This design was run with a modified .lib file in place of the original IHP SG13G2 PDK's. Gate delays, capacitances and power were changed (see the excerpt below), so these are not the results of the original IHP SG13G2. The PDK's .lef, .gds and wire RC files are unchanged.

**src/rtl/onehot_arb_pkg.sv**
```systemverilog
// Shared sizing and types for the one-hot round-robin arbiter feeding the 8:3 encoder.
package onehot_arb_pkg;

  localparam int ARB_N     = 8;
  localparam int ARB_IDX_W = $clog2(ARB_N);

  typedef logic [ARB_N-1:0]     req_vec_t;
  typedef logic [ARB_IDX_W-1:0] arb_idx_t;

endpackage

```
**src/rtl/rr_mask_pick.sv**
```systemverilog
// Combinational round-robin pick: first set bit of src at or after ptr_s, wrapping mod N.
module rr_mask_pick
  import onehot_arb_pkg::*;
#(
  parameter int N     = ARB_N,
  parameter int IDX_W = $clog2(N)
) (
  input  logic [N-1:0]     src,
  input  logic [IDX_W-1:0] ptr_s,
  output logic             found,
  output logic [IDX_W-1:0] pick,
  output logic [N-1:0]     pick_onehot
);

  logic [2*N-1:0] dbl;
  logic [2*N-1:0] keep;
  logic [2*N-1:0] masked;

  // Doubling src and masking off bits below ptr_s turns the wrapped search
  // into a plain lowest-set-bit search; the upper copy covers the wrap.
  always_comb begin
    dbl    = {src, src};
    keep   = ~(({{(2*N-1){1'b0}}, 1'b1} << ptr_s) - 1'b1);
    masked = dbl & keep;
    found  = |src;
    pick   = '0;
    for (int i = 2*N-1; i >= 0; i--) begin
      if (masked[i]) begin
        pick = (i >= N) ? IDX_W'(i - N) : IDX_W'(i);
      end
    end
    pick_onehot = found ? (N'(1) << pick) : '0;
  end

endmodule

```
**src/rtl/onehot_rr_arbiter.sv**
```systemverilog
// Round-robin arbiter with registered one-hot grant and valid/ready hold.
// Define STICKY_REQ_EN to capture request pulses until granted and accepted.
module onehot_rr_arbiter
  import onehot_arb_pkg::*;
#(
  parameter int N     = ARB_N,
  parameter int IDX_W = $clog2(N)
) (
  input  logic             clk,
  input  logic             rst_n,
  input  logic [N-1:0]     req_in,
  output logic [N-1:0]     grant_onehot,
  output logic             grant_valid,
  input  logic             grant_ready,
  output logic [IDX_W-1:0] grant_idx,
  output logic             busy
);

  logic [N-1:0]     pending;
  logic [N-1:0]     pending_next;
  logic [N-1:0]     src;
  logic [N-1:0]     pick_onehot;
  logic [IDX_W-1:0] ptr;
  logic [IDX_W-1:0] ptr_s;
  logic [IDX_W-1:0] idx_next;
  logic [IDX_W-1:0] pick;
  logic             found;
  logic             accept;
  logic             load;

  assign accept   = grant_valid & grant_ready;
  assign load     = ~grant_valid | accept;
  assign idx_next = (grant_idx == IDX_W'(N-1)) ? '0 : grant_idx + 1'b1;
  assign ptr_s    = accept ? idx_next : ptr;

`ifdef STICKY_REQ_EN
  // The accepted bit retires from pending, but a same-cycle request re-pends it.
  logic [N-1:0] retire;
  assign retire       = accept ? grant_onehot : '0;
  assign src          = pending & ~retire;
  assign pending_next = src | req_in;
`else
  assign src          = pending;
  assign pending_next = req_in;
`endif

  rr_mask_pick #(.N(N), .IDX_W(IDX_W)) u_pick (
    .src         (src),
    .ptr_s       (ptr_s),
    .found       (found),
    .pick        (pick),
    .pick_onehot (pick_onehot)
  );

  always_ff @(posedge clk or negedge rst_n) begin
    if (!rst_n) begin
      pending <= '0;
      ptr     <= '0;
    end else begin
      pending <= pending_next;
      if (accept) ptr <= idx_next;
    end
  end

  // A stalled grant holds untouched; only load may change what the encoder sees.
  always_ff @(posedge clk or negedge rst_n) begin
    if (!rst_n) begin
      grant_onehot <= '0;
      grant_idx    <= '0;
      grant_valid  <= 1'b0;
    end else if (load) begin
      grant_onehot <= found ? pick_onehot : '0;
      grant_idx    <= found ? pick : '0;
      grant_valid  <= found;
    end
  end

  assign busy = (|pending) | grant_valid;

endmodule
```
**config.mk**
```make
export PLATFORM = ihp-sg13g2
export DESIGN_NAME = onehot_rr_arbiter
export DESIGN_NICKNAME = d
export VERILOG_FILES = /design/src/rtl/onehot_arb_pkg.sv /design/src/rtl/rr_mask_pick.sv /design/src/rtl/onehot_rr_arbiter.sv
export SDC_FILE = /design/constraint.sdc
export NUM_CORES = 1
export LEC_CHECK = 0
export BUFFER_PORTS_ARGS = -buffer_cell sg13g2_buf_2
export CAP_MARGIN = 20
export CORE_ASPECT_RATIO = 1.1
export CORE_UTILIZATION = 40
export DETAILED_ROUTE_END_ITERATION = 8
export LIB_FILES = /design/modified/sg13g2_stdcell_typ_1p20V_25C.lib
export SKIP_LAST_GASP = 1
export SLEW_MARGIN = 40
export SYNTH_ARGS = -nofsm -noshare
export SYNTH_HDL_FRONTEND = slang
export SYNTH_SLANG_ARGS = --single-unit
```
**constraint.sdc**
```tcl
create_clock -name clk -period 2 [get_ports clk]
set_input_delay 0.4 -clock clk [delete_from_list [all_inputs] [get_ports clk]]
set_output_delay 0.4 -clock clk [all_outputs]
set_load 0.01 [all_outputs]
```
**ihp-sg13g2_excerpts/config.mk**
```make
# From ihp-sg13g2/config.mk (excerpt)
# The design's config.mk overrides what is set with ?=.
export DONT_USE_CELLS += \
sg13g2_lgcp_1 \
sg13g2_sighold \
sg13g2_slgcp_1 \
sg13g2_dfrbp_2
export IO_PLACER_V ?= Metal2
export IO_PLACER_H ?= Metal3
export MIN_ROUTING_LAYER    ?= Metal2
export MAX_ROUTING_LAYER    ?= Metal5
```
**ihp-sg13g2_excerpts/tech.lef**
```lef
# From ihp-sg13g2/lef/sg13g2_tech.lef (excerpt)
LAYER Metal1
  TYPE ROUTING ;
  DIRECTION HORIZONTAL ;
  PITCH 0.42 ;
  WIDTH 0.16 ;
END Metal1
LAYER Metal2
  TYPE ROUTING ;
  DIRECTION VERTICAL ;
  PITCH 0.48 ;
  WIDTH 0.20 ;
END Metal2
LAYER Metal3
  TYPE ROUTING ;
  DIRECTION HORIZONTAL ;
  PITCH 0.42 ;
  WIDTH 0.20 ;
END Metal3
LAYER Metal4
  TYPE ROUTING ;
  DIRECTION VERTICAL ;
  PITCH 0.48 ;
  WIDTH 0.20 ;
END Metal4
LAYER Metal5
  TYPE ROUTING ;
  DIRECTION HORIZONTAL ;
  PITCH 0.42 ;
  WIDTH 0.20 ;
END Metal5
# From ihp-sg13g2/lef/sg13g2_stdcell.lef (excerpt)
SITE CoreSite
  CLASS CORE ;
  SIZE 0.48 BY 3.78 ;
END CoreSite
```
**ihp-sg13g2_excerpts/setRC.tcl**
```tcl
# From ihp-sg13g2/setRC.tcl (excerpt)
# Resistance in kohm and capacitance in pF, per um of wire. Final timing uses extracted values instead.
set_layer_rc -layer Metal2 -resistance 2.53519E-03 -capacitance 1.69121E-04
set_layer_rc -layer Metal3 -resistance 1.54329E-03 -capacitance 1.82832E-04
set_layer_rc -layer Metal4 -resistance 6.31424E-04 -capacitance 1.66454E-04
set_layer_rc -layer Metal5 -resistance 6.84051E-04 -capacitance 8.57431E-05
set_wire_rc -signal -resistance 2.07259E-03 -capacitance 1.73072E-04
set_wire_rc -clock -resistance 2.48603E-03 -capacitance 1.44812E-04
```
**ihp-sg13g2_excerpts/modified/cells.lib**
```liberty
/* modified .lib: these are not the original PDK's values */
/* Excerpt of the modified library that the flow read. It holds, for a selection of cell families,
   the type with the most instances after synthesis (run 1). It also covers part of the worst setup
   path after synthesis (run 1). Some of that path's arcs have their delay table, with only the
   index points near the path's slews and loads. Of an arc's conditions, only those that set its
   delay on the path are kept. The other tables are samples, cut to their first index points. Other
   cells, attributes and tables are omitted. */
/* /design/modified/sg13g2_stdcell_typ_1p20V_25C.lib (modified) */
library (sg13g2_stdcell_typ_1p20V_25C) {
  delay_model : table_lookup;
  capacitive_load_unit (1,pf);
  leakage_power_unit : "1pW";
  time_unit : "1ns";
  voltage_unit : "1V";
  input_threshold_pct_fall : 50;
  input_threshold_pct_rise : 50;
  nom_voltage : 1.2;
  output_threshold_pct_fall : 50;
  output_threshold_pct_rise : 50;
  slew_lower_threshold_pct_fall : 20;
  slew_lower_threshold_pct_rise : 20;
  slew_upper_threshold_pct_fall : 80;
  slew_upper_threshold_pct_rise : 80;
  power_lut_template (POWER_7x7ds1) {
    variable_1 : input_transition_time;
    variable_2 : total_output_net_capacitance;
  }
  lu_table_template (TIMING_DELAY_7x7ds1) {
    variable_1 : input_net_transition;
    variable_2 : total_output_net_capacitance;
  }
  power_lut_template (passive_POWER_7x1ds1) {
    variable_1 : input_transition_time;
  }
  cell (sg13g2_a21oi_1) {
    area : 9.072;
    cell_leakage_power : 89.2921;
    pin (Y) {
      direction : "output";
      function : "!((A1*A2)+B1)";
      max_capacitance : 0.3;
    }
    pin (A1) {
      direction : "input";
      capacitance : 0.00220016;
    }
    pin (A2) {
      direction : "input";
      capacitance : 0.00222613;
    }
    pin (B1) {
      direction : "input";
      capacitance : 0.00210115;
    }
  }
  cell (sg13g2_a22oi_1) {
    area : 10.8486;
    pin (Y) {
      direction : "output";
      function : "!((A1*A2)+(B1*B2))";
      max_capacitance : 0.3;
      timing () {
        related_pin : "B1";
        timing_sense : negative_unate;
        timing_type : combinational;
        when : "(A1 * !A2)";
        cell_rise (TIMING_DELAY_7x7ds1) {
          index_1 ("0.0186, 0.0966");
          index_2 ("0.001, 0.0234, 0.039");
          values ( \
            "0.0855183, 0.283927, 0.419229", \
            "0.13139, 0.33784, 0.473561" \
          );
        }
      }
    }
    pin (A1) {
      direction : "input";
      capacitance : 0.00226564;
    }
    pin (A2) {
      direction : "input";
      capacitance : 0.00225985;
    }
    pin (B1) {
      direction : "input";
      capacitance : 0.00221765;
    }
    pin (B2) {
      direction : "input";
      capacitance : 0.00220123;
    }
  }
  cell (sg13g2_and2_1) {
    area : 9.072;
    cell_leakage_power : 86.6943;
    pin (X) {
      direction : "output";
      function : "(A*B)";
      max_capacitance : 0.3;
      timing () {
        related_pin : "A";
        timing_sense : positive_unate;
        timing_type : combinational;
        cell_rise (TIMING_DELAY_7x7ds1) {
          index_1 ("0.0186, 0.0966, 0.174");
          index_2 ("0.001, 0.0234, 0.039");
          values ( \
            "0.078231, 0.159397, 0.210966", \
            "0.116215, 0.198529, 0.250009", \
            "0.141141, 0.22443, 0.276177" \
          );
        }
      }
    }
    pin (A) {
      direction : "input";
      capacitance : 0.00236458;
    }
    pin (B) {
      direction : "input";
      capacitance : 0.00235859;
    }
  }
  cell (sg13g2_buf_8) {
    area : 23.5872;
    cell_leakage_power : 360.199;
    pin (X) {
      direction : "output";
      function : "A";
      max_capacitance : 2.4;
      timing () {
        related_pin : "A";
        timing_sense : positive_unate;
        timing_type : combinational;
        cell_fall (TIMING_DELAY_7x7ds1) {
          index_1 ("0.0186, 0.0966");
          index_2 ("0.001, 0.1872, 0.312");
          values ( \
            "0.124821, 0.254596, 0.325318", \
            "0.198392, 0.330563, 0.401403" \
          );
        }
      }
    }
    pin (A) {
      direction : "input";
      capacitance : 0.00650999;
    }
  }
  cell (sg13g2_dfrbpq_1) {
    area : 48.9888;
    cell_leakage_power : 199.101;
    pin (Q) {
      direction : "output";
      function : "IQ";
      max_capacitance : 0.3;
      timing () {
        related_pin : "CLK";
        timing_sense : non_unate;
        timing_type : rising_edge;
        cell_fall (TIMING_DELAY_7x7ds1) {
          index_1 ("0.0186, 0.0966, 0.174");
          index_2 ("0.001, 0.0234");
          values ( \
            "0.246856, 0.334589", \
            "0.30703, 0.394965", \
            "0.347483, 0.435371" \
          );
        }
      }
    }
    pin (CLK) {
      direction : "input";
      capacitance : 0.00196647;
      internal_power () {
        rise_power (passive_POWER_7x1ds1) {
          index_1 ("0.0186, 0.0966, 0.174");
          values ( \
            "0.00927931, 0.00895482, 0.008977" \
          );
        }
      }
    }
    pin (D) {
      direction : "input";
      capacitance : 0.00100793;
    }
    pin (RESET_B) {
      direction : "input";
      capacitance : 0.00361153;
    }
    ff (IQ,IQN) {
      clear : "RESET_B'";
      clocked_on : "CLK";
      next_state : "D";
    }
  }
  cell (sg13g2_inv_1) {
    area : 5.4432;
    cell_leakage_power : 27.7214;
    pin (Y) {
      direction : "output";
      function : "!(A)";
      max_capacitance : 0.3;
      timing () {
        related_pin : "A";
        timing_sense : negative_unate;
        timing_type : combinational;
        cell_fall (TIMING_DELAY_7x7ds1) {
          index_1 ("0.174, 0.3294");
          index_2 ("0.001, 0.0234, 0.039");
          values ( \
            "0.103838, 0.312904, 0.404114", \
            "0.131774, 0.41785, 0.535513" \
          );
        }
      }
    }
    pin (A) {
      direction : "input";
      capacitance : 0.00235131;
    }
  }
  cell (sg13g2_mux2_1) {
    area : 18.144;
    cell_leakage_power : 135.486;
    pin (X) {
      direction : "output";
      function : "(!S*A0)+(S*A1)";
      max_capacitance : 0.3;
      timing () {
        related_pin : "A0";
        timing_sense : positive_unate;
        timing_type : combinational;
        cell_rise (TIMING_DELAY_7x7ds1) {
          index_1 ("0.0186, 0.0966, 0.174");
          index_2 ("0.001, 0.0234");
          values ( \
            "0.0863164, 0.163473", \
            "0.125117, 0.202637", \
            "0.151521, 0.230016" \
          );
        }
      }
    }
    pin (A0) {
      direction : "input";
      capacitance : 0.00211322;
    }
    pin (A1) {
      direction : "input";
      capacitance : 0.0021923;
    }
    pin (S) {
      direction : "input";
      capacitance : 0.00383824;
    }
  }
  cell (sg13g2_nand2_1) {
    area : 7.2576;
    cell_leakage_power : 37.373;
    pin (Y) {
      direction : "output";
      function : "!(A*B)";
      max_capacitance : 0.3;
      internal_power () {
        related_pin : "B";
        rise_power (POWER_7x7ds1) {
          index_1 ("0.0186, 0.0966, 0.174");
          index_2 ("0.001, 0.0234, 0.039");
          values ( \
            "0.00182224, 0.00196007, 0.00193701", \
            "0.00167973, 0.0018329, 0.00183776", \
            "0.00178841, 0.00177529, 0.00180996" \
          );
        }
      }
    }
    pin (A) {
      direction : "input";
      capacitance : 0.00219331;
    }
    pin (B) {
      direction : "input";
      capacitance : 0.00226337;
    }
  }
  cell (sg13g2_nand3_1) {
    area : 9.072;
    pin (Y) {
      direction : "output";
      function : "!(A*B*C)";
      max_capacitance : 0.3;
      timing () {
        related_pin : "B";
        timing_sense : negative_unate;
        timing_type : combinational;
        cell_fall (TIMING_DELAY_7x7ds1) {
          index_1 ("0.0186, 0.0966");
          index_2 ("0.001, 0.0234");
          values ( \
            "0.0773065, 0.273532", \
            "0.114986, 0.323444" \
          );
        }
      }
    }
    pin (A) {
      direction : "input";
      capacitance : 0.00218863;
    }
    pin (B) {
      direction : "input";
      capacitance : 0.00228721;
    }
    pin (C) {
      direction : "input";
      capacitance : 0.00226417;
    }
  }
  cell (sg13g2_nor2_1) {
    area : 7.2576;
    cell_leakage_power : 43.9495;
    pin (Y) {
      direction : "output";
      function : "!(A+B)";
      max_capacitance : 0.3;
      timing () {
        related_pin : "A";
        timing_sense : negative_unate;
        timing_type : combinational;
        cell_rise (TIMING_DELAY_7x7ds1) {
          index_1 ("0.0186, 0.0966, 0.174");
          index_2 ("0.001, 0.0234");
          values ( \
            "0.0608245, 0.25073", \
            "0.0951354, 0.295858", \
            "0.113779, 0.335234" \
          );
        }
      }
    }
    pin (A) {
      direction : "input";
      capacitance : 0.0026758;
    }
    pin (B) {
      direction : "input";
      capacitance : 0.00256877;
    }
  }
  cell (sg13g2_o21ai_1) {
    area : 9.072;
    cell_leakage_power : 97.5128;
    pin (Y) {
      direction : "output";
      function : "!((A1+A2)*B1)";
      max_capacitance : 0.3;
      timing () {
        related_pin : "A1";
        timing_sense : negative_unate;
        timing_type : combinational;
        cell_rise (TIMING_DELAY_7x7ds1) {
          index_1 ("0.0966, 0.174");
          index_2 ("0.001, 0.0234, 0.039");
          values ( \
            "0.110604, 0.296997, 0.42186", \
            "0.132105, 0.329167, 0.454487" \
          );
        }
      }
      internal_power () {
        related_pin : "B1";
        rise_power (POWER_7x7ds1) {
          index_1 ("0.0186, 0.0966, 0.174");
          index_2 ("0.001, 0.0234, 0.039");
          values ( \
            "0.00169162, 0.0022046, 0.00219698", \
            "0.00153842, 0.00196884, 0.00200777", \
            "0.00168653, 0.00182435, 0.00196055" \
          );
        }
      }
    }
    pin (A1) {
      direction : "input";
      capacitance : 0.00300068;
    }
    pin (A2) {
      direction : "input";
      capacitance : 0.00297313;
    }
    pin (B1) {
      direction : "input";
      capacitance : 0.00285657;
    }
  }
  cell (sg13g2_or2_1) {
    area : 9.072;
    cell_leakage_power : 57.4475;
    pin (X) {
      direction : "output";
      function : "(A+B)";
      max_capacitance : 0.3;
      timing () {
        related_pin : "A";
        timing_sense : positive_unate;
        timing_type : combinational;
        cell_rise (TIMING_DELAY_7x7ds1) {
          index_1 ("0.0186, 0.0966, 0.174");
          index_2 ("0.001, 0.0234, 0.039");
          values ( \
            "0.0856774, 0.185958, 0.251976", \
            "0.142166, 0.243243, 0.309341", \
            "0.178595, 0.280993, 0.34703" \
          );
        }
      }
    }
    pin (A) {
      direction : "input";
      capacitance : 0.00192563;
    }
    pin (B) {
      direction : "input";
      capacitance : 0.00179175;
    }
  }
  cell (sg13g2_xnor2_1) {
    area : 14.5152;
    cell_leakage_power : 91.5405;
    pin (Y) {
      direction : "output";
      function : "!(A^B)";
      max_capacitance : 0.3;
    }
    pin (A) {
      direction : "input";
      capacitance : 0.0053407;
    }
    pin (B) {
      direction : "input";
      capacitance : 0.00483389;
    }
  }
  cell (sg13g2_xor2_1) {
    area : 14.5152;
    pin (X) {
      direction : "output";
      function : "(A^B)";
      max_capacitance : 0.3;
      timing () {
        related_pin : "A";
        timing_sense : positive_unate;
        timing_type : combinational;
        when : "!B";
        cell_fall (TIMING_DELAY_7x7ds1) {
          index_1 ("0.0186, 0.0966");
          index_2 ("0.001, 0.0234");
          values ( \
            "0.156906, 0.26705", \
            "0.208682, 0.320641" \
          );
        }
      }
    }
    pin (A) {
      direction : "input";
      capacitance : 0.00545801;
    }
    pin (B) {
      direction : "input";
      capacitance : 0.00487883;
    }
  }
}
```
Results with the modified .lib:
# ---- Use of the excerpt's cells after synthesis (run 1)
# cell_type n area_um2
set synth_cell_usage {}
lappend synth_cell_usage {dfrbpq_1 23 1126.7}
lappend synth_cell_usage {o21ai_1 18 163.3}
lappend synth_cell_usage {nand2_1 17 123.4}
lappend synth_cell_usage {inv_1 13 70.8}
lappend synth_cell_usage {a21oi_1 8 72.6}
lappend synth_cell_usage {nand3_1 8 72.6}
lappend synth_cell_usage {or2_1 5 45.4}
lappend synth_cell_usage {nor2_1 5 36.3}
lappend synth_cell_usage {and2_1 4 36.3}
lappend synth_cell_usage {buf_8 3 70.8}
lappend synth_cell_usage {mux2_1 3 54.4}
lappend synth_cell_usage {a22oi_1 3 32.5}
lappend synth_cell_usage {xnor2_1 1 14.5}
lappend synth_cell_usage {xor2_1 1 14.5}
lappend synth_cell_usage {{other types (17)} 36 424.6}
lappend synth_cell_usage {{all cells} 148 2358.6}

# ---- Slew, load and delay along the worst setup path after synthesis (run 1)
# Ideal clock, no wire load.
dict set report synth_path_start {
  path_kind {register to register}
  launch_clock_arrival_ns 0.0000
}
# cell_type arc edges input_slew_ns load_cap_pF cell_delay_ns t_out_ns
set synth_arcs {}
lappend synth_arcs {dfrbpq_1 {CLK to Q} {rise to fall} 0.0000 0.0164 0.2928 0.2928}
lappend synth_arcs {buf_8 {A to X} {fall to fall} 0.0938 0.0261 0.2136 0.5064}
lappend synth_arcs {xor2_1 {A to X} {fall to fall} 0.0550 0.0073 0.2122 0.7185}
lappend synth_arcs {a221oi_1 {A1 to Y} {fall to rise} 0.1680 0.0037 0.2666 0.9851}
lappend synth_arcs {nand3b_1 {A_N to Y} {rise to rise} 0.1762 0.0047 0.1754 1.1605}
lappend synth_arcs {nand3_1 {B to Y} {rise to fall} 0.0712 0.0021 0.1129 1.2734}
lappend synth_arcs {a22oi_1 {B1 to Y} {fall to rise} 0.0708 0.0086 0.1850 1.4583}
lappend synth_arcs {inv_1 {A to Y} {rise to fall} 0.1742 0.0058 0.1490 1.6074}
lappend synth_arcs {o21ai_1 {A1 to Y} {fall to rise} 0.1065 0.0010 0.1134 1.7207}
dict set report synth_capture {
  arrival_ns 1.7207
  required_time_ns 1.7912
  path_slack_ns 0.0705
}

Results with the modified .lib:
==> flow_metrics.py, run 1 <==
metrics = {
    "synthesis": {
        "yosysMostFrequentCell": "dfrbpq_1",
        "netlist_area_um2": 2359,
        "ys_ff_latch": 23,
        "synth_area_leaders": "dfrbpq_1 (48%), o21ai_1 (6.9%), nand2_1 (5.2%)",
        "syn-mean-instance-area_um2": 15.94,
        "syn_inst": 148,
        "synthTopCellsByCount": "dfrbpq_1 (23), o21ai_1 (18), nand2_1 (17)",
        "synth_top_area_share_pct": 47.77,
        "synth.distinct_cells": 31,
        "syn-num-nets": 159,
        "seq_area_frac_synth_pct": 47.77,
        "yosys_warnings": 1,
        "ys.flop_type": "dfrbpq_1",
        "synth.largest_area_cell": "dfrbpq_1",
    },
    "routing": {
        "viasPerCell": 6.027,
        "drcViolationCount": 0,
        "wl_metal2_mm": 2.815,
        "wl_metal4_um": 208,
        "dr.first_iter.drc_count": 105,
        "num_vias": 1344,
        "route.metal3.wl_mm": 2.131,
        "drtPass1Iterations": 4,
        "ant_nets": 0,
        "wl_per_cell_um": 23.12,
        "postRouteWirelength_mm": 5.155,
    },
    "clocking": {
        "clk_pin_slew_worst_paths_ps": 80,
        "clkSinkCount": 23,
        "cts_tree": "done",
        "htreeDepth": 2,
        "clock_path_buffers": 2,
        "root_buffer": "buf_4",
        "cts_hold_buf": 0,
        "cts_buffers": 5,
        "insertion_delay_ps": 410,
    },
    "layout": {
        "drive_gt1_share_pct": 25.11,
        "multiInputGateArea_um2": 1145,
        "seqCellArea_um2": 1138,
        "syn2layout_area_growth_pct": 29.15,
        "fillers": 321,
        "finalNetCount": 235,
        "num_antenna_cells": 0,
        "stdcell_count": 223,
    },
    "grt": {
        "grt_pass1_wl_mm": 8.308,
        "overflow": 0,
        "grt_pass1_vias": 1312,
        "grt_max_degree": 9,
        "grt_usage_pct": 6.022,
        "grt_antenna_before_repair": 0,
    },
    "placement": {
        "gp_congestion": 0.4918,
        "hpwl_mm": 3.763,
        "dp_cells": 194,
        "port_buffers": 23,
        "place_ws_ps": -255.3,
    },
    "sta": {
        "rsz0062_at_grt": "yes",
        "fmax_ghz": 0.4575,
        "timing.slew.headroom_pct": 87.30,
        "finClkSkew_ps": 5.750,
        "worstMarginPinSlew_ps": 318.4,
        "drv_fanout": 0,
        "hold_viol_final": 0,
        "period_needed_ps": 2186,
        "fin_ws_ps": -185.6,
        "setup_viol_count_final": 11,
        "setup_tns_ps": -1302,
        "period_share_pct": 109.3,
        "drv_slew": 0,
        "holdWs_ps": 139.9,
    },
    "outcome": {
        "status": "complete, but fails checks",
        "violations": "setup timing",
    },
    "critical_path": {
        "critPathLaunchType": "flop",
        "critPathCaptureType": "output port",
        "path_max_fanout": 3,
        "path_class": "flop to output port",
        "required_ps": 1600,
        "arrival_ps": 1790,
    },
    "power": {
        "vdd_drop_max_mv": 2.798,
        "intPower_mw": 1.106,
        "power_frac_comb_pct": 41.2,
        "clkPwrFrac_pct": 12.3,
        "p_sw_uw": 481.5,
        "p_seq_share_pct": 46.6,
        "power_per_cell_area_nw_per_um2": 521.2,
        "p_sw_share_pct": 30.33,
        "leakagePower_nw": 73.49,
    },
    "run": {
        "drv_cap": 0,
    },
    "floorplan": {
        "coreArea_um2": 5479,
        "nWellTaps": 0,
        "fp-row-count": 20,
        "die_w_um": 108.2,
        "boundaryPins": 24,
        "start_util_pct": 43.05,
        "dieArea_um2": 12500,
        "die_h_um": 115.5,
    },
    "min_path": {
        "holdCritPathClass": "input port to flop",
    },
}
[registers in the layout, summed over array words and instances, names as in the netlist]
| name | flops |
|---|---|
| grant_onehot | 8 |
| grant_idx | 3 |
| grant_valid | 1 |
| pending | 8 |
| ptr | 3 |
[worst max-delay path: stages, from the launching register on]
cell and delay [ps]:
dfrbpq_2 320, or2_1 200, nor3_2 180, buf_1 250
nand2_2 80, or2_1 180, buf_2 170
[final cells by class]
type                       count  area share (%)
multi-input combinational    108           37.58
sequential                    23           37.34
timing repair buffer          73           19.83
clock buffer                   6           2.680
inverter                      13           2.561
[worst paths after layout]
kind,from,to,slack [ps],cells past startpoint
hold reg to reg,grant_onehot[2],grant_onehot[2],450,2
min in group asynchronous,rst_n,grant_onehot[3],410,1
hold / removal,req_in[7],pending[7],140,1
setup / recovery,pending[0],busy,-190,6
setup reg to reg,grant_idx[1],grant_idx[2],-150,8
max in group asynchronous,rst_n,grant_onehot[4],1090,2
[repair_timing]
action	CTS	global route
cloned	0	0
setup buffers	19	7
gates resized for setup	12	12
setup endpoints to repair	11	13
pin swaps	17	19
[metal layers]
metal	global-route usage [%]	share of wire (%)
Metal5	0	0
Metal4	0	4.0
Metal3	8.570	41
Metal2	16.59	55
[per-stage QoR]
step / power (mW) / util [%] / cell area (um2)
finish: 1.588 / 55.60 / 3046
global route: 1.692 / 55.60 / 3046
CTS: 1.531 / 53.71 / 2943
detailed placement: 1.303 / 48.87 / 2678
global placement: 1.290 / 48.87 / 2678
floorplan: 1.069 / - / 2359
[cell families after synthesis]
group / share of synthesized area [%]
AND/OR/NAND/NOR: 25.46
AO/OA/AOI/OAI: 16.61
flip-flops: 47.77
buffers and inverters: 6.616
multiplexers: 2.308
XOR/XNOR: 1.231
[layout by cell type (no fill, tap or decap), drive strengths merged, types with 5 or more instances in the layout]
cell type	count
a21oi	9
buf	79
dfrbpq	23
inv	13
nand2	20
nand2b	5
nand3	8
nor2	5
nor3	5
o21ai	18
or2	5
[power by group through the flow]
| stage | sequential, mW | combinational, mW | clock, mW |
|---|---|---|---|
| floorplan | 0.745 | 0.324 | 0 |
| global placement | 0.737 | 0.553 | 0 |
| finish | 0.739 | 0.653 | 0.195 |
| detailed placement | 0.743 | 0.560 | 0 |
| global route | 0.754 | 0.717 | 0.221 |
| CTS | 0.736 | 0.590 | 0.206 |
Note: power is estimated with default switching activity, not from simulation.
==> inputs of run 2 (changes only) <==
- CORE_UTILIZATION: 40 -> 25
Results with the modified .lib:
==> run 2 against run 1 <==
The flow still finishes with violations (setup timing); register-to-register slack better by 110 ps; global-route usage down 1.9 points; count of clock-buffer cells in the layout unchanged; sequential share of layout area up 0.21 points; clock power down 2%; clock skew up 13 ps; first-iteration DRC count down 24%; critical path depth up 3; power about the same; hold slack worse by 2.7 ps; highest routed layer unchanged.
==> flow_metrics.py, run 2 (same netlist as run 1, synthesis figures left out) <==
metrics = {
    "routing": {
        "viasPerCell": 5.697,
        "postRouteWirelength_mm": 4.870,
        "ant_nets": 0,
        "num_vias": 1259,
        "drtPass1Iterations": 4,
        "dr.first_iter.drc_count": 80,
        "wl_per_cell_um": 22.04,
        "drcViolationCount": 0,
    },
    "layout": {
        "layout_common_cells": "buf_1 (41), buf_2 (29), o21ai_1 (18), dfrbpq_1 (18), nand2_1 (15)",
        "fillers": 613,
        "largest_registers": "grant_onehot: 8 flops, pending: 8 flops",
        "finalNetCount": 233,
        "syn2layout_area_growth_pct": 28.23,
        "stdcell_area_um2": 3025,
        "num_antenna_cells": 0,
        "post-route-util_pct": 33.39,
        "drive_gt1_share_pct": 25.79,
        "layout_commonest_cell": "buf_1",
    },
    "run": {
        "drv_cap": 0,
    },
    "sta": {
        "hold_viol_final": 0,
        "worstMarginPinSlew_ps": 390.2,
        "rsz0062_at_grt": "yes",
        "period_share_pct": 101.9,
        "finClkSkew_ps": 19.04,
        "drv_fanout": 0,
        "timing.slew.headroom_pct": 84.44,
        "period_needed_ps": 2039,
        "drv_slew": 0,
        "setup_tns_ps": -150.1,
        "setup_viol_count_final": 9,
        "fmax_ghz": 0.4905,
        "fin_ws_ps": -38.94,
    },
    "clocking": {
        "cts_buffers": 5,
        "insertion_delay_ps": 410,
        "cts_tree": "done",
        "htreeDepth": 2,
        "clk_pin_slew_worst_paths_ps": 90,
        "root_buffer": "buf_4",
        "clkSinkCount": 23,
        "clock_path_buffers": 2,
    },
    "critical_path": {
        "critPathCaptureType": "flop",
        "critPathLaunchType": "flop",
        "endpoint": "grant_onehot[4]",
        "critPathMaxStageDelay_ps": 360,
        "cp_cell_sequence": "buf_1 > nand2_2 > xnor2_1 > mux2_1 > buf_2 > and3_1 > nor3_2 > nand3_1 > o21ai_1",
        "reg2reg_depth": 9,
        "critPathBufInv": 2,
        "arrival_ps": 2220,
        "cp_slowest_cell": "dfrbpq_2",
        "crit_family": "simple AND/OR/NAND/NOR gates",
        "crit_start": "grant_idx[0]",
        "r2r_slack_ps": -40,
        "rr_startpoint": "grant_idx[0]",
        "path_class": "flop to flop",
        "required_ps": 2180,
        "reg2reg_to": "grant_onehot[4]",
        "critical_path_cell_count": 9,
        "path_max_fanout": 5,
    },
    "grt": {
        "grt_antenna_before_repair": 0,
        "grt_pass1_vias": 1344,
        "grt_pass1_wl_mm": 7.970,
        "grt_max_degree": 9,
        "overflow": 0,
        "grt_usage_pct": 4.131,
    },
    "floorplan": {
        "nWellTaps": 0,
        "coreArea_um2": 9057,
        "fp-row-count": 26,
        "die_h_um": 136.9,
        "dieArea_um2": 17470,
        "die_w_um": 127.6,
        "boundaryPins": 24,
        "start_util_pct": 26.04,
    },
    "power": {
        "vdd_drop_max_mv": 2.374,
        "finalPower_mw": 1.588,
        "power_per_cell_area_nw_per_um2": 524.9,
        "leakagePower_nw": 167.0,
    },
    "placement": {
        "hpwl_mm": 3.833,
        "port_buffers": 23,
        "dpl_cell_area_um2": 2736,
        "gp_congestion": 0.4830,
    },
    "outcome": {
        "status": "complete, but fails checks",
        "violations": "setup timing",
    },
    "min_path": {
        "holdCritPathClass": "input port to flop",
    },
}
==> run 2: metrics by stage <==
stage | setup slack (ps) | hold slack, ps | std cells
after detailed placement | -200.3 | 428.0 | 201
after global routing | -213.8 | 82.18 | 221
after floorplan | 70.46 | 450.1 | 148
final | -38.94 | 137.1 | 221
after CTS | -31.20 | 113.8 | 217
after global placement | -221.7 | 422.3 | 201
==> run 2: area by class of cell <==
cell class / count / area, um2 / area share, %
Clock buffer: 6 / 81.65 / 2.699
Inverter: 13 / 76.20 / 2.520
Multi-Input combinational cell: 108 / 1132 / 37.43
Sequential cell: 23 / 1136 / 37.55
Timing Repair Buffer: 71 / 598.8 / 19.80
==> run 2: power by group <==
part           switching, mW  internal (mW)
clock                 0.0783          0.112
combinational          0.312          0.349
sequential            0.0674          0.667
==> run 2: what timing repair did <==
action                                  in CTS  in global routing
hold buffers                                 0                  0
pin swaps                                    4                  9
endpoints found under the setup margin      11                 13
setup buffers                               10                  5
gates resized for setup                      8                 12
==> run 2: how the worst min path moves through the flow <==
stage                     depth (start not counted)  slack (ps)              end            start
after floorplan                                   2         450  grant_onehot[5]  grant_onehot[5]
after global placement                            2         420  grant_onehot[0]  grant_onehot[0]
after detailed placement                          2         430  grant_onehot[3]  grant_onehot[3]
after CTS                                         1         110       pending[1]        req_in[1]
after global routing                              1          80       pending[1]        req_in[1]
final                                             1         140       pending[1]        req_in[1]
==> run 2: routing by layer <==
layer   wire (um)  share of wire [%]  GRT usage (%)
Metal5          0                  0              0
Metal4        153                3.1         0.1560
Metal3       2181                 45          6.668
Metal2       2535                 52          10.01
==> inputs of run 3 (changes only) <==
--- a/config.mk
+++ b/config.mk
@@ -17,2 +17,3 @@
 export SYNTH_HDL_FRONTEND = slang
+export SYNTH_HIERARCHICAL = 1
 export SYNTH_SLANG_ARGS = --single-unit
==> constraint.sdc (replaced) <==
create_clock -name clk -period 2 [get_ports clk]
set_input_delay 0.2 -clock clk [delete_from_list [all_inputs] [get_ports clk]]
set_output_delay 0.2 -clock clk [all_outputs]
set_load 0.01 [all_outputs]
Results with the modified .lib:
==> run 3 against run 2 <==
The run still ends with setup timing unresolved; flip-flop and latch count did not move; core utilization rose by 1.1 points; first-iteration DRC count fell by 14%; via count fell by 8.7%; register-to-register slack got worse by 460 ps; non-clock buffer count fell by 1; clock power rose by 10%; combinational power fell by 11%; global-route usage fell by 0.32 points; fmax fell by 18%; clock skew rose by 6.5 ps.
==> flow_metrics.py, run 3 <==
metrics = {
    "sta": {
        "period_share_pct": 125.0,
        "drv_slew": 0,
        "drv_fanout": 0,
        "period_needed_ps": 2501,
        "timing.slew.headroom_pct": 87.27,
        "setup_viol_count_final": 11,
        "fin_ws_ps": -500.9,
        "rsz0062_at_grt": "yes",
        "setup_tns_ps": -4785,
        "worstMarginPinSlew_ps": 319.2,
        "finClkSkew_ps": 25.56,
        "hold_viol_final": 0,
        "fmax_ghz": 0.3999,
    },
    "power": {
        "leakagePower_nw": 153.3,
        "power_per_cell_area_nw_per_um2": 505.0,
        "vdd_drop_max_mv": 2.980,
        "finalPower_mw": 1.471,
    },
    "floorplan": {
        "die_h_um": 133.9,
        "die_w_um": 124.9,
        "dieArea_um2": 16710,
        "nWellTaps": 0,
        "fp-row-count": 25,
        "boundaryPins": 24,
        "start_util_pct": 26.32,
        "coreArea_um2": 8437,
    },
    "placement": {
        "dpl_cell_area_um2": 2660,
        "gp_congestion": 0.4764,
        "port_buffers": 23,
        "hpwl_mm": 3.204,
    },
    "synthesis": {
        "syn_inst": 138,
        "synth.distinct_cells": 26,
        "syn-num-nets": 149,
        "syn-mean-instance-area_um2": 16.09,
        "synth.largest_area_cell": "dfrbpq_1",
        "synth_top_area_share_pct": 50.74,
        "synthTopCellsByCount": "dfrbpq_1 (23), o21ai_1 (22), inv_1 (13), nand3_1 (13), nand2_1 (10)",
        "seq_area_frac_synth_pct": 50.74,
        "synth_area_leaders": "dfrbpq_1 (51%), o21ai_1 (9.0%), nand3_1 (5.3%)",
        "yosysMostFrequentCell": "dfrbpq_1",
        "netlist_area_um2": 2221,
        "yosys_warnings": 4,
        "ys_ff_latch": 23,
        "ys.flop_type": "dfrbpq_1",
    },
    "critical_path": {
        "critPathLaunchType": "flop",
        "arrival_ps": 2690,
        "rr_startpoint": "grant_idx[0]",
        "reg2reg_to": "grant_onehot[5]",
        "reg2reg_depth": 11,
        "required_ps": 2180,
        "path_max_fanout": 7,
        "cp_slowest_cell": "dfrbpq_2",
        "critPathMaxStageDelay_ps": 360,
        "critPathCaptureType": "flop",
        "critPathBufInv": 1,
        "path_class": "flop to flop",
        "cp_cell_sequence": "nand2_2 > xnor2_1 > o21ai_1 > nand3_1 > a21o_1 > a221oi_1 > nand2b_2 > inv_4 > nor4_2 > nand3_1 > o21ai_1",
        "r2r_slack_ps": -500,
        "crit_family": "simple AND/OR/NAND/NOR gates",
    },
    "min_path": {
        "worstHoldPathCells": 3,
        "hold_start": "grant_ready",
        "holdCritPathClass": "input port to flop",
        "min_to": "grant_onehot[1]",
    },
    "routing": {
        "wl_metal2_mm": 2.311,
        "ant_nets": 0,
        "highest_layer": "Metal4",
        "drtPass1Iterations": 4,
        "route.metal3.wl_mm": 1.819,
        "wl_metal4_um": 75,
        "dr.first_iter.drc_count": 69,
        "viasPerCell": 5.425,
        "num_vias": 1150,
        "postRouteWirelength_mm": 4.205,
        "drcViolationCount": 0,
        "wl_per_cell_um": 19.83,
    },
    "clocking": {
        "htreeDepth": 2,
        "cts_tree": "done",
        "clk_pin_slew_worst_paths_ps": 80,
        "root_buffer": "buf_4",
        "insertion_delay_ps": 410,
        "clkSinkCount": 23,
        "clock_path_buffers": 2,
        "cts_buffers": 5,
    },
    "outcome": {
        "violations": "setup timing",
        "status": "complete, but fails checks",
    },
    "layout": {
        "drive_gt1_share_pct": 22.17,
        "finalNetCount": 222,
        "multiInputGateArea_um2": 967.1,
        "num_antenna_cells": 0,
        "stdcell_area_um2": 2914,
        "layout_commonest_cell": "buf_1",
        "syn2layout_area_growth_pct": 31.21,
        "seqCellArea_um2": 1130,
        "layout_common_cells": "buf_1 (39), buf_2 (26), o21ai_1 (22)",
        "largest_registers": "grant_onehot: 8 flops, pending: 8 flops",
        "fillers": 568,
    },
    "grt": {
        "grt_pass1_wl_mm": 7.106,
        "grt_pass1_vias": 1194,
        "overflow": 0,
        "grt_max_degree": 9,
        "grt_antenna_before_repair": 0,
        "grt_usage_pct": 3.807,
    },
    "run": {
        "drv_cap": 0,
    },
}
-- run 3: final cells by class --
| type | count | share of cell area [%] |
|---|---|---|
| Multi-Input combinational cell | 96 | 33.19 |
| Sequential cell | 23 | 38.79 |
| Timing Repair Buffer | 70 | 21.48 |
| Inverter | 15 | 3.238 |
| Clock buffer | 8 | 3.300 |
-- run 3: power by group --
group          switching (mW)  internal [mW]  total, mW
Clock                  0.0857          0.125      0.211
Sequential             0.0339          0.641      0.675
Combinational           0.297          0.289      0.586
-- run 3: worst max path at each step --
stage                 start  slack, ps         endpoint  cells past startpoint
2_1_floorplan  grant_idx[0]       -340  grant_onehot[1]                     12
3_3_place_gp   grant_idx[1]       -430  grant_onehot[1]                     11
3_5_place_dp   grant_idx[0]       -470  grant_onehot[5]                     10
4_1_cts        grant_idx[0]       -520  grant_onehot[5]                     10
5_1_grt        grant_idx[0]       -780  grant_onehot[5]                     11
6_report       grant_idx[0]       -500  grant_onehot[5]                     11
-- run 3: worst min-delay path, cell delays in order --
cell	delay (ps)
buf_2	110
nand2b_2	160
o21ai_1	70
-- run 3: per-stage QoR --
step	instances	worst slack [ps]	hold slack (ps)	util (%)
floorplan	138	-335.6	251.6	-
global placement	194	-430.4	371.8	31.53
detailed placement	194	-474.1	372.0	31.53
CTS	212	-523.3	196.0	34.45
global route	212	-783.1	198.4	34.54
finish	212	-500.9	204.2	34.54
-- run 3: timing repair --
action / 4_1_cts / 5_1_grt
setup buffers: 2 / 0
pin swaps: 11 / 7
gates cloned: 0 / 0
endpoints found under the hold margin: 8 / 0
resized for setup: 2 / 2
setup endpoints to repair: 11 / 11
hold buffers: 8 / 0
-- run 3: logic make-up after synthesis --
family / after synthesis / synth area share [%]
AO/OA/AOI/OAI: 33 / 14.87
XOR/XNOR: 2 / 1.307
buffers and inverters: 19 / 7.598
flip-flops: 23 / 50.74
AND/OR/NAND/NOR: 61 / 25.49
-- run 3: per-layer routing --
layer,GRT usage [%],up-vias
Metal2,9.562,491
Metal1,-,643
Metal5,0,-
Metal4,0.1159,0
Metal3,6.035,16
